--- src/rtl/mem_arb_pkg.sv ---
// Shared constants for the unified IF/MEM memory arbiter: FSM encoding,
// owner ids, full byte-enable mask and the saturating streak helper.
package mem_arb_pkg;

  localparam logic [1:0] ST_IDLE  = 2'd0;
  localparam logic [1:0] ST_ISSUE = 2'd1;
  localparam logic [1:0] ST_WAIT  = 2'd2;
  localparam logic [1:0] ST_DONE  = 2'd3;

  localparam logic OWN_IF = 1'b0;
  localparam logic OWN_DM = 1'b1;

  localparam logic [3:0] BE_ALL = 4'b1111;

  localparam int unsigned CNT_W    = 4;
  localparam int unsigned STREAK_W = 4;

  function automatic logic [STREAK_W-1:0] sat_inc(input logic [STREAK_W-1:0] val,
                                                  input logic [STREAK_W-1:0] lim);
    return (val >= lim) ? lim : val + STREAK_W'(1);
  endfunction

endpackage

--- src/rtl/mem_arb_pick.sv ---
// Winner select between fetch and data requesters, with the data-side
// streak that bounds how long a pending fetch can be starved.
module mem_arb_pick
  import mem_arb_pkg::*;
#(
  parameter int unsigned STARVE_MAX = 4
) (
  input  logic                if_req_i,
  input  logic                dm_req_i,
  input  logic [STREAK_W-1:0] streak_i,
  output logic                grant_dm_o,
  output logic [STREAK_W-1:0] streak_nxt_o
);

  localparam logic [STREAK_W-1:0] LIM = STREAK_W'(STARVE_MAX);

  logic grant_dm_c;

  // Data wins ties until the streak limit is reached, then fetch is forced.
  always_comb begin
    grant_dm_c   = dm_req_i & (~if_req_i | (streak_i != LIM));
    streak_nxt_o = '0;
    if (grant_dm_c && if_req_i) begin
      streak_nxt_o = sat_inc(streak_i, LIM);
    end
    grant_dm_o = grant_dm_c;
  end

endmodule

--- src/rtl/unified_mem_arbiter.sv ---
// Shares one single-port fixed-latency memory between instruction fetch and
// load/store, sequencing each access through IDLE/ISSUE/WAIT/DONE.
module unified_mem_arbiter
  import mem_arb_pkg::*;
#(
  parameter int unsigned ADDR_W     = 10,
  parameter int unsigned MEM_LAT    = 2,
  parameter int unsigned STARVE_MAX = 4
) (
  input  logic              clk,
  input  logic              rst,
  input  logic              if_req,
  input  logic [ADDR_W-1:0] if_addr,
  output logic [31:0]       if_rdata,
  output logic              if_ack,
  input  logic              dm_req,
  input  logic              dm_we,
  input  logic [ADDR_W-1:0] dm_addr,
  input  logic [31:0]       dm_wdata,
  input  logic [3:0]        dm_be,
  output logic [31:0]       dm_rdata,
  output logic              dm_ack,
  output logic              mem_en,
  output logic              mem_we,
  output logic [ADDR_W-1:0] mem_addr,
  output logic [31:0]       mem_wdata,
  output logic [3:0]        mem_be,
  input  logic [31:0]       mem_rdata,
  output logic              stall_if,
  output logic              stall_dm,
  output logic              busy
);

  logic [1:0]          state_q,     state_d;
  logic                owner_q,     owner_d;
  logic [CNT_W-1:0]    cnt_q,       cnt_d;
  logic [STREAK_W-1:0] streak_q,    streak_d;
  logic                mem_en_q,    mem_en_d;
  logic                mem_we_q,    mem_we_d;
  logic [ADDR_W-1:0]   mem_addr_q,  mem_addr_d;
  logic [31:0]         mem_wdata_q, mem_wdata_d;
  logic [3:0]          mem_be_q,    mem_be_d;
  logic [31:0]         if_rdata_q,  if_rdata_d;
  logic [31:0]         dm_rdata_q,  dm_rdata_d;
  logic                if_ack_q,    if_ack_d;
  logic                dm_ack_q,    dm_ack_d;

  logic                grant_dm;
  logic [STREAK_W-1:0] streak_nxt;

  mem_arb_pick #(
    .STARVE_MAX (STARVE_MAX)
  ) u_pick (
    .if_req_i     (if_req),
    .dm_req_i     (dm_req),
    .streak_i     (streak_q),
    .grant_dm_o   (grant_dm),
    .streak_nxt_o (streak_nxt)
  );

  // Next-state and registered-output logic.
  always_comb begin
    state_d     = state_q;
    owner_d     = owner_q;
    cnt_d       = cnt_q;
    streak_d    = streak_q;
    mem_en_d    = 1'b0;
    mem_we_d    = mem_we_q;
    mem_addr_d  = mem_addr_q;
    mem_wdata_d = mem_wdata_q;
    mem_be_d    = mem_be_q;
    if_rdata_d  = if_rdata_q;
    dm_rdata_d  = dm_rdata_q;
    if_ack_d    = 1'b0;
    dm_ack_d    = 1'b0;

    case (state_q)
      ST_IDLE: begin
        if (if_req || dm_req) begin
          state_d     = ST_ISSUE;
          owner_d     = grant_dm ? OWN_DM : OWN_IF;
          mem_en_d    = 1'b1;
          mem_we_d    = grant_dm & dm_we;
          mem_addr_d  = grant_dm ? dm_addr : if_addr;
          mem_wdata_d = grant_dm ? dm_wdata : 32'h0;
          mem_be_d    = (grant_dm && dm_we) ? dm_be : BE_ALL;
          streak_d    = streak_nxt;
        end
      end
      ST_ISSUE: begin
        cnt_d   = CNT_W'(MEM_LAT - 1);
        state_d = ST_WAIT;
      end
      ST_WAIT: begin
        // Count down to the cycle in which mem_rdata is valid.
        if (cnt_q == '0) begin
          state_d = ST_DONE;
          if (owner_q == OWN_DM) begin
            dm_ack_d = 1'b1;
            if (!mem_we_q) begin
              dm_rdata_d = mem_rdata;
            end
          end else begin
            if_ack_d   = 1'b1;
            if_rdata_d = mem_rdata;
          end
        end else begin
          cnt_d = cnt_q - CNT_W'(1);
        end
      end
      ST_DONE: begin
        state_d = ST_IDLE;
      end
      default: begin
        state_d = ST_IDLE;
      end
    endcase
  end

  always_ff @(posedge clk) begin
    if (rst) begin
      state_q     <= ST_IDLE;
      owner_q     <= OWN_IF;
      cnt_q       <= '0;
      streak_q    <= '0;
      mem_en_q    <= 1'b0;
      mem_we_q    <= 1'b0;
      mem_addr_q  <= '0;
      mem_wdata_q <= '0;
      mem_be_q    <= '0;
      if_rdata_q  <= '0;
      dm_rdata_q  <= '0;
      if_ack_q    <= 1'b0;
      dm_ack_q    <= 1'b0;
    end else begin
      state_q     <= state_d;
      owner_q     <= owner_d;
      cnt_q       <= cnt_d;
      streak_q    <= streak_d;
      mem_en_q    <= mem_en_d;
      mem_we_q    <= mem_we_d;
      mem_addr_q  <= mem_addr_d;
      mem_wdata_q <= mem_wdata_d;
      mem_be_q    <= mem_be_d;
      if_rdata_q  <= if_rdata_d;
      dm_rdata_q  <= dm_rdata_d;
      if_ack_q    <= if_ack_d;
      dm_ack_q    <= dm_ack_d;
    end
  end

  assign mem_en    = mem_en_q;
  assign mem_we    = mem_we_q;
  assign mem_addr  = mem_addr_q;
  assign mem_wdata = mem_wdata_q;
  assign mem_be    = mem_be_q;
  assign if_rdata  = if_rdata_q;
  assign dm_rdata  = dm_rdata_q;
  assign if_ack    = if_ack_q;
  assign dm_ack    = dm_ack_q;

  assign stall_if = if_req & ~if_ack_q;
  assign stall_dm = dm_req & ~dm_ack_q;
  assign busy     = (state_q != ST_IDLE);

endmodule

--- config.mk ---
export PLATFORM = ihp-sg13g2
export DESIGN_NAME = unified_mem_arbiter
export DESIGN_NICKNAME = d
export VERILOG_FILES = /design/src/rtl/mem_arb_pkg.sv /design/src/rtl/mem_arb_pick.sv /design/src/rtl/unified_mem_arbiter.sv
export SDC_FILE = /design/constraint.sdc
export NUM_CORES = 1
export LEC_CHECK = 0
export BUFFER_PORTS_ARGS = -buffer_cell sg13g2_buf_2
export CAP_MARGIN = 20
export CORE_MARGIN = 25
export CORE_UTILIZATION = 45
export DETAILED_ROUTE_END_ITERATION = 8
export HOLD_SLACK_MARGIN = 0.08
export PLACE_DENSITY = 0.74
export REMOVE_ABC_BUFFERS = 1
export SLEW_MARGIN = 20
export SYNTH_ARGS = -nofsm -noshare
export SYNTH_HDL_FRONTEND = slang
export SYNTH_SLANG_ARGS = --single-unit
--- constraint.sdc ---
create_clock -name clk -period 2.6 [get_ports clk]
set_clock_uncertainty 0.2 [all_clocks]
set_input_delay 0.52 -clock clk [delete_from_list [all_inputs] [get_ports clk]]
set_output_delay 0.52 -clock clk [all_outputs]
set_load 0.02 [all_outputs]
==> impl_results.md, run 1 <==
* Outcome: complete, but fails checks
* Failing checks: fanout limit
* Vias in the first global route at 5613
* Setup Buffers After CTS at 0
* DP Cell Count at about 940
* Worst VDD drop at 4.31 mV
* Worst Path Max Fanout at 8
* Most common flop cell mapped by yosys: dfrbpq_1
* R2r startpoint: cnt_q[2]
* Final period utilization at 0.694
* Max_cap viols at 0
* Fin. Hold Viols at 0
* Die area at approximately 41000 sq um
* Layout area overhead at 38.4%
* Cells after Synth at 592
* Worst setup EP type: flop
* Wire per inst at 25.9 um
* Avg Cell Area, Syn at 17.9 sq um
* Via density at 5.12
* PwrDens at slightly below 400 nW/um^2
* Detailed Route WL at 25700 um
* Synth warn at 1
* Post-synthesis register bit count at 124
* CTS buffer count at around 50
* Gpl congestion at around 0.6
* Routed wl Metal3 at between 10000 and 15000 um
* Crit path depth at 5
* # IOs at 210
* Unrepaired setup endpoints after global routing: false
* Placed cell areas at 13100 sq um
* DRT iter0 DRCs at 195
* Crit Path Class: flop to flop
* Max incr delay on CP at 600 ps
* Die H at 203 um
* Fmax at 554 MHz
* Reg2reg path depth at 5
* CTS tree: done
* DRT antenna net count at 0
* Place WS at 750 ps
* CTS max path bufs at 3
* DIE WIDTH at 203 um
* Post-route cell area at 14600 sq um
* Metal2 usage at 0.176
* CP required at 2630 ps
* First-pass GRT wire length at between 30000 and 40000 um
* 1st-pass router iterations at 4
* GRT Residual Overflow at 0
* Clock latency on the worst-skew pair at approximately 360 ps
* R2R Path End: dm_rdata[21]
* GR Util Metal3 at 0.155
* Clock transition at path regs at 20 ps
* Max transition margin at 0.740
* Cell Chain, Critical Path: nor4_2 -> nand4_1 -> buf_1 -> nand2_1 -> a21oi_2
* Vias at 5075
* Pins over their slew limit at 0
* CTS H-Tree Depth at 5
* Nets at 1082
* CP max-delay cell: nand4_1
* Hold Crit Depth at 2
* Metal4 routed WL at 206 um
* Post_cts resized at 0
* Filler cells at 1178
* Rows at 40
* GRT Overall Usage at 0.0824
* Initial antenna violation count at 0
* Initial Utilization at 0.458
* Fin worst setup slack at 795 ps
* Hold Path Class: flop to flop
* Worst reg2reg setup slack at 790 ps
* CP Buf/Inv Count at 1
* Share of cells above drive strength 1 at 0.331
* Pin count of the biggest net entering global routing at 17
* # diodes at 0
* Min-delay src: if_rdata[0]
* Layout Cells excl Fill at 991
* Startpoint Class: flop
* Max-fanout violation count at 1
* GR peak layer: Metal2
* Clk root buf: buf_8
* Detailed Place HPWL at 20700 um
* Sequential share of the synthesized area at 0.574
* Number of remaining DRC errors at 0
* Leak at 625 nW
* N_taps at 0
* Setup TNS at 0 ps
* Power consumption at 5.82 mW
* Yosys cell types at 32
* Worst Hold End: if_rdata[0]
* Tightest Pin Transition at 653 ps
* Wl on Metal2 at between 10000 and 15000 um
* Metal4 Usage GRT at 0
* Top Family by Delay on Critical Path: simple AND/OR/NAND/NOR gates
* Critical Path AT at 1840 ps
* Cts-stage hold buffer count at 0
* Tmin final at 1810 ps
* Core Area at 23100 sq um
* Mapped cell area at 10600 sq um
* Clock sink count at 124
* PortBufs at about 210
* Final setup violation count at 0
==> synth_stat cells (2+ instances only) <==
master | instances | share of area
nor2_1 | 20 | 0.014
o21ai_1 | 3 | 0.0026
and2_1 | 3 | 0.0026
buf_16 | 3 | 0.013
a22oi_1 | 3 | 0.0031
nand2b_1 | 4 | 0.0034
a21oi_1 | 83 | 0.071
nor3_1 | 8 | 0.0069
inv_1 | 19 | 0.0098
buf_1 | 16 | 0.011
a221oi_1 | 12 | 0.016
nand4_1 | 3 | 0.0031
buf_4 | 9 | 0.012
buf_8 | 10 | 0.022
nor2b_1 | 3 | 0.0026
nand2_2 | 30 | 0.031
buf_2 | 12 | 0.010
nand2_1 | 145 | 0.10
nor4_1 | 5 | 0.0051
nand3b_1 | 2 | 0.0024
a21oi_2 | 30 | 0.041
nor2_2 | 2 | 0.0021
and4_1 | 2 | 0.0027
dfrbpq_1 | 124 | 0.57
nand3_1 | 34 | 0.029
==> report_power, final <==
group | switching [mW] | internal, mW
Combinational | 0.323 | 0.182
Clock | 0.712 | 1.82
Sequential | 0.0414 | 2.74
Total | 1.08 | 4.74
==> area by class of cell <==
class                      instances  area [sq um]  area share
sequential                       124          6070       0.415
clock inverter                     4          21.8     0.00149
timing repair buffer             273          2370       0.162
tie                              124           900      0.0615
multi-input combinational        398          3660       0.250
clock buffer                      49          1500       0.103
inverter                          19           103     0.00707
==> layer usage <==
| layer | vias to the layer above | part of all wire |
|---|---|---|
| Metal5 | - | 0.00047 |
| Metal1 | 2752 | - |
| Metal3 | 57 | 0.52 |
| Metal4 | 4 | 0.0080 |
| Metal2 | 2262 | 0.47 |
==> through the flow <==
| step | util | hold slack (ps) |
|---|---|---|
| after floorplan | - | 72.8 |
| after global placement | 0.568 | 85.6 |
| after detailed placement | 0.568 | 89.7 |
| after CTS | 0.634 | 96.5 |
| after global routing | 0.634 | 104 |
| final | 0.634 | 94.6 |
==> state kept, by name, summed over array words and instances, names as in the netlist, 2 cells and up <==
name       cells
mem_wdata     32
streak_q       3
state_q        2
mem_be         4
dm_rdata      32
cnt_q          4
if_rdata      32
mem_addr      10
==> cells in the final DEF, fill, tap and decap left out, drive strengths merged <==
master	instances
a221oi	12
nor3	8
nand2b	5
and2	3
nand3b	2
a21o	1
and4	2
tiehi	124
nor2b	4
o21ai	3
buf	322
dfrbpq	124
nand4	3
nand3	34
a22oi	3
inv	23
or2	2
nand2	175
nor4	6
a21oi	113
nor2	22
==> worst reg2reg max path, delay by kind of cell, from the launching register on <==
kind,cells,stage delay (ps)
flops,1,220
buf+inv,1,270
compound gates,1,70
simple gates,3,920
==> cells by family (layout without fill, tap and decap cells) <==
| group | count (synthesis) | in the layout | share of synthesized area |
|---|---|---|---|
| other | 1 | 124 | 0.000686 |
| DFF | 124 | 124 | 0.574 |
| buffers and inverters | 69 | 345 | 0.0786 |
| and+or+nand+nor | 266 | 266 | 0.211 |
| AOI/OAI and AO/OA | 132 | 132 | 0.136 |
==> how the worst max path moves through the flow <==
stage	startpoint	endpoint	slack [ps]
3_3_place_gp	cnt_q[2]	dm_rdata[11]	800
4_1_cts	cnt_q[3]	dm_rdata[21]	760
5_1_grt	cnt_q[2]	dm_rdata[21]	620
6_report	cnt_q[2]	dm_rdata[21]	790
3_5_place_dp	if_req	mem_wdata[26]	750
2_1_floorplan	if_req	mem_addr[0]	440
(Power assumes the default switching activity.)
==> inputs of run 2 (changes only) <==
- clock period: 2.6 -> 1.85 ns (I/O delays scaled with it)
==> run 2 against run 1 <==
Net effect:
- the run still ends with fanout limit unresolved
- core utilization grew 6.7 points
- largest power group unchanged
- worst hold slack gained 2.1 ps
- combinational power grew 76%
- critical path depth grew 2
==> impl_results.md, run 2 (synthesis gave the netlist of run 1 again) <==
* Top Layer Used: Metal4 (was Metal5)
* Max_cap viols at 0 (unchanged)
* Hold Path Class: flop to flop (unchanged)
* Core Area at 23100 sq um (unchanged)
* CP required at 1890 ps (was 2630 ps)
* CTS buffer count at 49 (unchanged)
* Post-route cell area at 16200 sq um (was 14600 sq um)
* Nets at 1179 (was 1082)
* Worst setup EP type: flop (unchanged)
* Wl on Metal2 at 15100 um (was 12100 um)
* Worst VDD drop at 5.81 mV (was 4.31 mV)
* Fmax at 570 MHz (was 554 MHz)
* Vias in the first global route at 6124 (was 5613)
* CTS H-Tree Depth at 5 (unchanged)
* DRT antenna net count at 0 (unchanged)
* Power consumption at 8.40 mW (was 5.82 mW)
* Via density at 5.31 (was 5.12)
* Placed cell areas at 13200 sq um (was 13100 sq um)
* # diodes at 0 (unchanged)
* CTS tree: done (unchanged)
* Most common cell after layout, fill and taps aside: buf_2 (unchanged)
* Gpl congestion at 0.621 (was 0.606)
* Share of cells above drive strength 1 at 0.313 (was 0.331)
* Failing checks: fanout limit (unchanged)
* Rows at 40 (unchanged)
* Fin. Hold Viols at 0 (unchanged)
* Tmin final at 1750 ps (was 1810 ps)
* First-pass GRT wire length at 45700 um (was 38500 um)
* Max-fanout violation count at 1 (unchanged)
* Clock latency on the worst-skew pair at 370 ps (was 360 ps)
* Pins over their slew limit at 0 (unchanged)
* GRT Residual Overflow at 0 (unchanged)
* PortBufs at 209 (unchanged)
* Die H at 203 um (unchanged)
* Wire per inst at 28.2 um (was 25.9 um)
* Initial antenna violation count at 0 (unchanged)
* Tightest Pin Transition at 304 ps (was 653 ps)
* Clock transition at path regs at 20 ps (about the same)
* Commonest cells after routing, fill and taps aside: buf_2, nand2_1, dfrbpq_1, tiehi, dlygate4sd3_1 (was buf_2, nand2_1, dfrbpq_1, tiehi, a21oi_1)
* Initial Utilization at 0.458 (unchanged)
* Crit Path Class: flop to flop (unchanged)
* Pin count of the biggest net entering global routing at 17 (unchanged)
* PwrDens at 519 nW/um^2 (was 398 nW/um^2)
* Filler cells at 1006 (was 1178)
* Metal4 routed WL at 1010 um (was 206 um)
* Setup TNS at 0 ps (unchanged)
* N_taps at 0 (unchanged)
* DP Cell Count at 945 (was 938)
* Vias at 5778 (was 5075)
* Critical Path AT at 1800 ps (was 1840 ps)
* Detailed Route WL at 30700 um (was 25700 um)
* Layout area overhead at 53.0% (was 38.4%)
* Number of remaining DRC errors at 0 (unchanged)
* DIE WIDTH at 203 um (unchanged)
* Final period utilization at 0.948 (was 0.694)
* Max transition margin at 0.879 (was 0.740)
* Utilization after layout at 0.701 (was 0.634)
* Startpoint Class: flop (unchanged)
* 1st-pass router iterations at 4 (unchanged)
* Routed wl Metal3 at 14700 um (was 13400 um)
* Detailed Place HPWL at 20800 um (was 20700 um)
* GRT Overall Usage at 0.0983 (was 0.0824)
* Unrepaired setup endpoints after global routing: false (unchanged)
* Worst Path Max Fanout at 8 (unchanged)
* CTS max path bufs at 3 (unchanged)
* Layout Cells excl Fill at 1088 (was 991)
* Die area at 41300 sq um (unchanged)
* Leak at 576 nW (was 625 nW)
* Outcome: complete, but fails checks (unchanged)
* DRT iter0 DRCs at 298 (was 195)
* Final setup violation count at 0 (unchanged)
* Clk root buf: buf_8 (unchanged)
* # IOs at 210 (unchanged)
* Clock sink count at 124 (unchanged)
-- run 2: worst max-delay path: stages, from the launching register on --
cell and delay [ps]:
dfrbpq_1 220, buf_1 130, nor2_2 150, nand2b_2 110, buf_2 140, buf_1 100
a221oi_1 150, dlygate4sd3_1 420
-- run 2: through the flow --
| step | hold WS (ps) | worst slack, ps |
|---|---|---|
| 2_1_floorplan | 72.8 | -162 |
| 3_3_place_gp | 85.5 | 248 |
| 3_5_place_dp | 90.9 | 241 |
| 4_1_cts | 97.5 | 29.3 |
| 5_1_grt | 109 | 1.81 |
| 6_report | 96.7 | 96.8 |
-- run 2: area by class of cell --
cell class                      count  area, sq um  area share
Multi-Input combinational cell    398         3670       0.227
Clock inverter                      4         21.8     0.00135
Timing Repair Buffer              370         3910       0.242
Inverter                           19          103     0.00639
Sequential cell                   124         6070       0.375
Clock buffer                       49         1500      0.0929
Tie cell                          124          900      0.0556
-- run 2: final timing paths --
path	start	to	slack, ps	cells past startpoint
setup reg to reg	state_q[1]	mem_addr[9]	100	7
hold reg to reg	mem_wdata[26]	mem_wdata[26]	100	2
hold / removal	mem_wdata[26]	mem_wdata[26]	100	2
setup / recovery	state_q[1]	mem_addr[9]	100	7
-- run 2: power by group --
| group | internal [mW] | switching (mW) |
|---|---|---|
| logic | 0.385 | 0.506 |
| clock network | 2.56 | 1.04 |
| registers | 3.84 | 0.0657 |
-- run 2: what timing repair did --
action                     in CTS  in global routing
resized for setup               0                  4
setup endpoints to repair       0                  8
setup buffers                   0                  2
hold buffers                   89                  0
hold endpoints to repair      111                  0
-- run 2: layer usage --
metal / global-route usage / vias up
Metal2: 0.232 / 2679
Metal1: - / 2952
Metal3: 0.165 / 147
Metal5: 0 / -
Metal4: 0.00264 / 0
==> inputs of run 3 (changes only) <==
- PLACE_DENSITY: 0.74 -> 0.75
==> run 3 against run 2 <==
Net effect:
- the run still ends with fanout limit unresolved
- critical path depth is 2 lower
- count of clock-buffer cells in the layout did not move
- sequential power about the same
- core utilization is essentially flat
- cell count hardly changed
- die area stayed put
- sequential share of layout area about the same
- critical endpoint is now busy
- largest cell class unchanged
==> impl_results.md, run 3 (synthesis gave the netlist of run 1 again) <==
* Final setup violation count at 0 (unchanged)
* Max transition margin at 0.902 (was 0.879)
* Startpoint Class: flop (unchanged)
* Hold Path Class: input pin to flop (was flop to flop)
* N_taps at 0 (unchanged)
* Power consumption at 8.41 mW (was 8.40 mW)
* # diodes at 0 (unchanged)
* Rows at 40 (unchanged)
* Max_cap viols at 0 (unchanged)
* Most common cell after layout, fill and taps aside: buf_2 (unchanged)
* Place WS at 278 ps (was 241 ps)
* Clock sink count at 124 (unchanged)
* Clock latency on the worst-skew pair at 360 ps (was 370 ps)
* Fin worst setup slack at 63.9 ps (was 96.8 ps)
* GRT Residual Overflow at 0 (unchanged)
* Outcome: complete, but fails checks (unchanged)
* Gpl congestion at 0.609 (was 0.621)
* GRT Overall Usage at 0.0959 (was 0.0983)
* Layout area overhead at 53.1% (was 53.0%)
* R2R Path End: mem_addr[8] (was mem_addr[9])
* CTS buffer count at 49 (unchanged)
* Metal4 routed WL at 630 um (was 1010 um)
* CTS H-Tree Depth at 5 (unchanged)
* PortBufs at 209 (unchanged)
* Max-fanout violation count at 1 (unchanged)
* Crit Path Class: flop to output pin (was flop to flop)
* Number of remaining DRC errors at 0 (unchanged)
* Detailed Place HPWL at 20600 um (was 20800 um)
* Detailed Route WL at 30200 um (was 30700 um)
* Clock Power Share at 0.428 (was 0.429)
* CP required at 1280 ps (was 1890 ps)
* Tightest Pin Transition at 246 ps (was 304 ps)
* Sw frac at 0.191 (was 0.192)
* Filler cells at 1001 (was 1006)
* Pin count of the biggest net entering global routing at 17 (unchanged)
* Wl on Metal2 at 15200 um (was 15100 um)
* Net switching power at 1.61 mW (about the same)
* Critical Path AT at 1220 ps (was 1800 ps)
* Fmax at 560 MHz (was 570 MHz)
* Min-delay src: dm_be[1] (was mem_wdata[26])
* Initial antenna violation count at 0 (unchanged)
* Initial Utilization at 0.458 (unchanged)
* Pint at 6.80 mW (was 6.79 mW)
* Die H at 203 um (unchanged)
* Worst Path Max Fanout at 8 (unchanged)
* R2r startpoint: state_q[1] (unchanged)
* Worst reg2reg setup slack at 110 ps (was 100 ps)
* CTS tree: done (unchanged)
* Post-route cell area at 16200 sq um (about the same)
* Clk root buf: buf_8 (unchanged)
* DIE WIDTH at 203 um (unchanged)
* Vias in the first global route at 6136 (was 6124)
* CTS max path bufs at 3 (unchanged)
* First-pass GRT wire length at 45100 um (was 45700 um)
* Core Area at 23100 sq um (unchanged)
* Clock transition at path regs at 20 ps (about the same)
* Die area at 41300 sq um (unchanged)
* DRT iter0 DRCs at 316 (was 298)
* Leak at 577 nW (was 576 nW)
* Layout Cells excl Fill at 1089 (was 1088)
* Combinational share of power at 0.107 (was 0.106)
* Worst VDD drop at 35.3 mV (was 5.81 mV)
* Fin. Hold Viols at 0 (unchanged)
* Hold Crit Depth at 3 (was 2)
* Failing checks: fanout limit (unchanged)
* Tmin final at 1790 ps (was 1750 ps)
* Pins over their slew limit at 0 (unchanged)
* 1st-pass router iterations at 4 (unchanged)
* Nets at 1180 (was 1179)
* Routed wl Metal3 at 14400 um (was 14700 um)
* # IOs at 210 (unchanged)
* PwrDens at 519 nW/um^2 (about the same)
* Vias at 5850 (was 5778)
* Worst Hold End: mem_be[1] (was mem_wdata[26])
* Final period utilization at 0.965 (was 0.948)
* DRT antenna net count at 0 (unchanged)
* Reg power frac at 0.465 (about the same)
* Via density at 5.37 (was 5.31)
* Placed cell areas at 13200 sq um (about the same)
* Reg2reg path depth at 7 (unchanged)
* Min Hold Slack at 90.9 ps (was 96.7 ps)
* Wire per inst at 27.8 um (was 28.2 um)
* DP Cell Count at 942 (was 945)
* Commonest cells after routing, fill and taps aside: buf_2, nand2_1, dfrbpq_1, tiehi, dlygate4sd3_1 (unchanged)
* Worst setup EP type: output pin (was flop)
* Share of cells above drive strength 1 at 0.310 (was 0.313)
-- run 3: changes by cell type in the layout (fill, tap and decap cells not counted) --
cell / delta
a21oi_1: +1
a21oi_2: -1
buf_1: +2
buf_2: -2
buf_4: +1
-- run 3: repair_timing --
action | 4_1_cts | 5_1_grt
setup endpoints to repair | 0 | 3
setup buffers | 0 | 6
hold buffers | 88 | 0
hold endpoints to repair | 110 | 0
resized for setup | 0 | 2
-- run 3: worst max-delay path: stages (launching register included) --
cell,delay (ps)
dfrbpq_1,230
buf_1,140
nor2_2,130
buf_4,150
inv_1,80
buf_2,130
-- run 3: stage by stage --
step           TNS (ps)   util
2_1_floorplan     -4180      -
3_3_place_gp          0  0.571
3_5_place_dp          0  0.571
4_1_cts               0  0.699
5_1_grt           -34.1  0.701
6_report              0  0.701
-- run 3: power groups by stage --
stage | Combinational [mW] | Sequential (mW) | Clock [mW]
floorplan | 0.269 | 4.00 | 0
global placement | 0.707 | 3.93 | 0
detailed placement | 0.712 | 3.93 | 0
CTS | 0.852 | 3.91 | 3.60
global route | 0.973 | 3.92 | 3.75
finish | 0.900 | 3.91 | 3.60
-- run 3: routing by layer --
| layer | vias up | share of wire | global-route usage |
|---|---|---|---|
| Metal3 | 131 | 0.48 | 0.160 |
| Metal4 | 0 | 0.021 | 0.000529 |
| Metal2 | 2771 | 0.50 | 0.230 |
| Metal1 | 2948 | - | - |
| Metal5 | - | 0 | 0 |
-- run 3: worst max path at each step --
stage	startpoint	endpoint	cells after the start
floorplan	if_req	mem_addr[0]	4
global placement	cnt_q[3]	dm_rdata[26]	6
detailed placement	if_req	mem_wdata[17]	7
CTS	state_q[1]	mem_addr[8]	7
global route	state_q[1]	busy	5
finish	state_q[1]	busy	5
-- run 3: area by class of cell --
cell class | instances | area (sq um) | area share
clock buffer | 49 | 1500 | 0.0929
multi-input combinational | 398 | 3660 | 0.226
timing repair buffer | 371 | 3920 | 0.242
inverter | 19 | 103 | 0.00639
tie | 124 | 900 | 0.0556
clock inverter | 4 | 21.8 | 0.00134
sequential | 124 | 6070 | 0.375
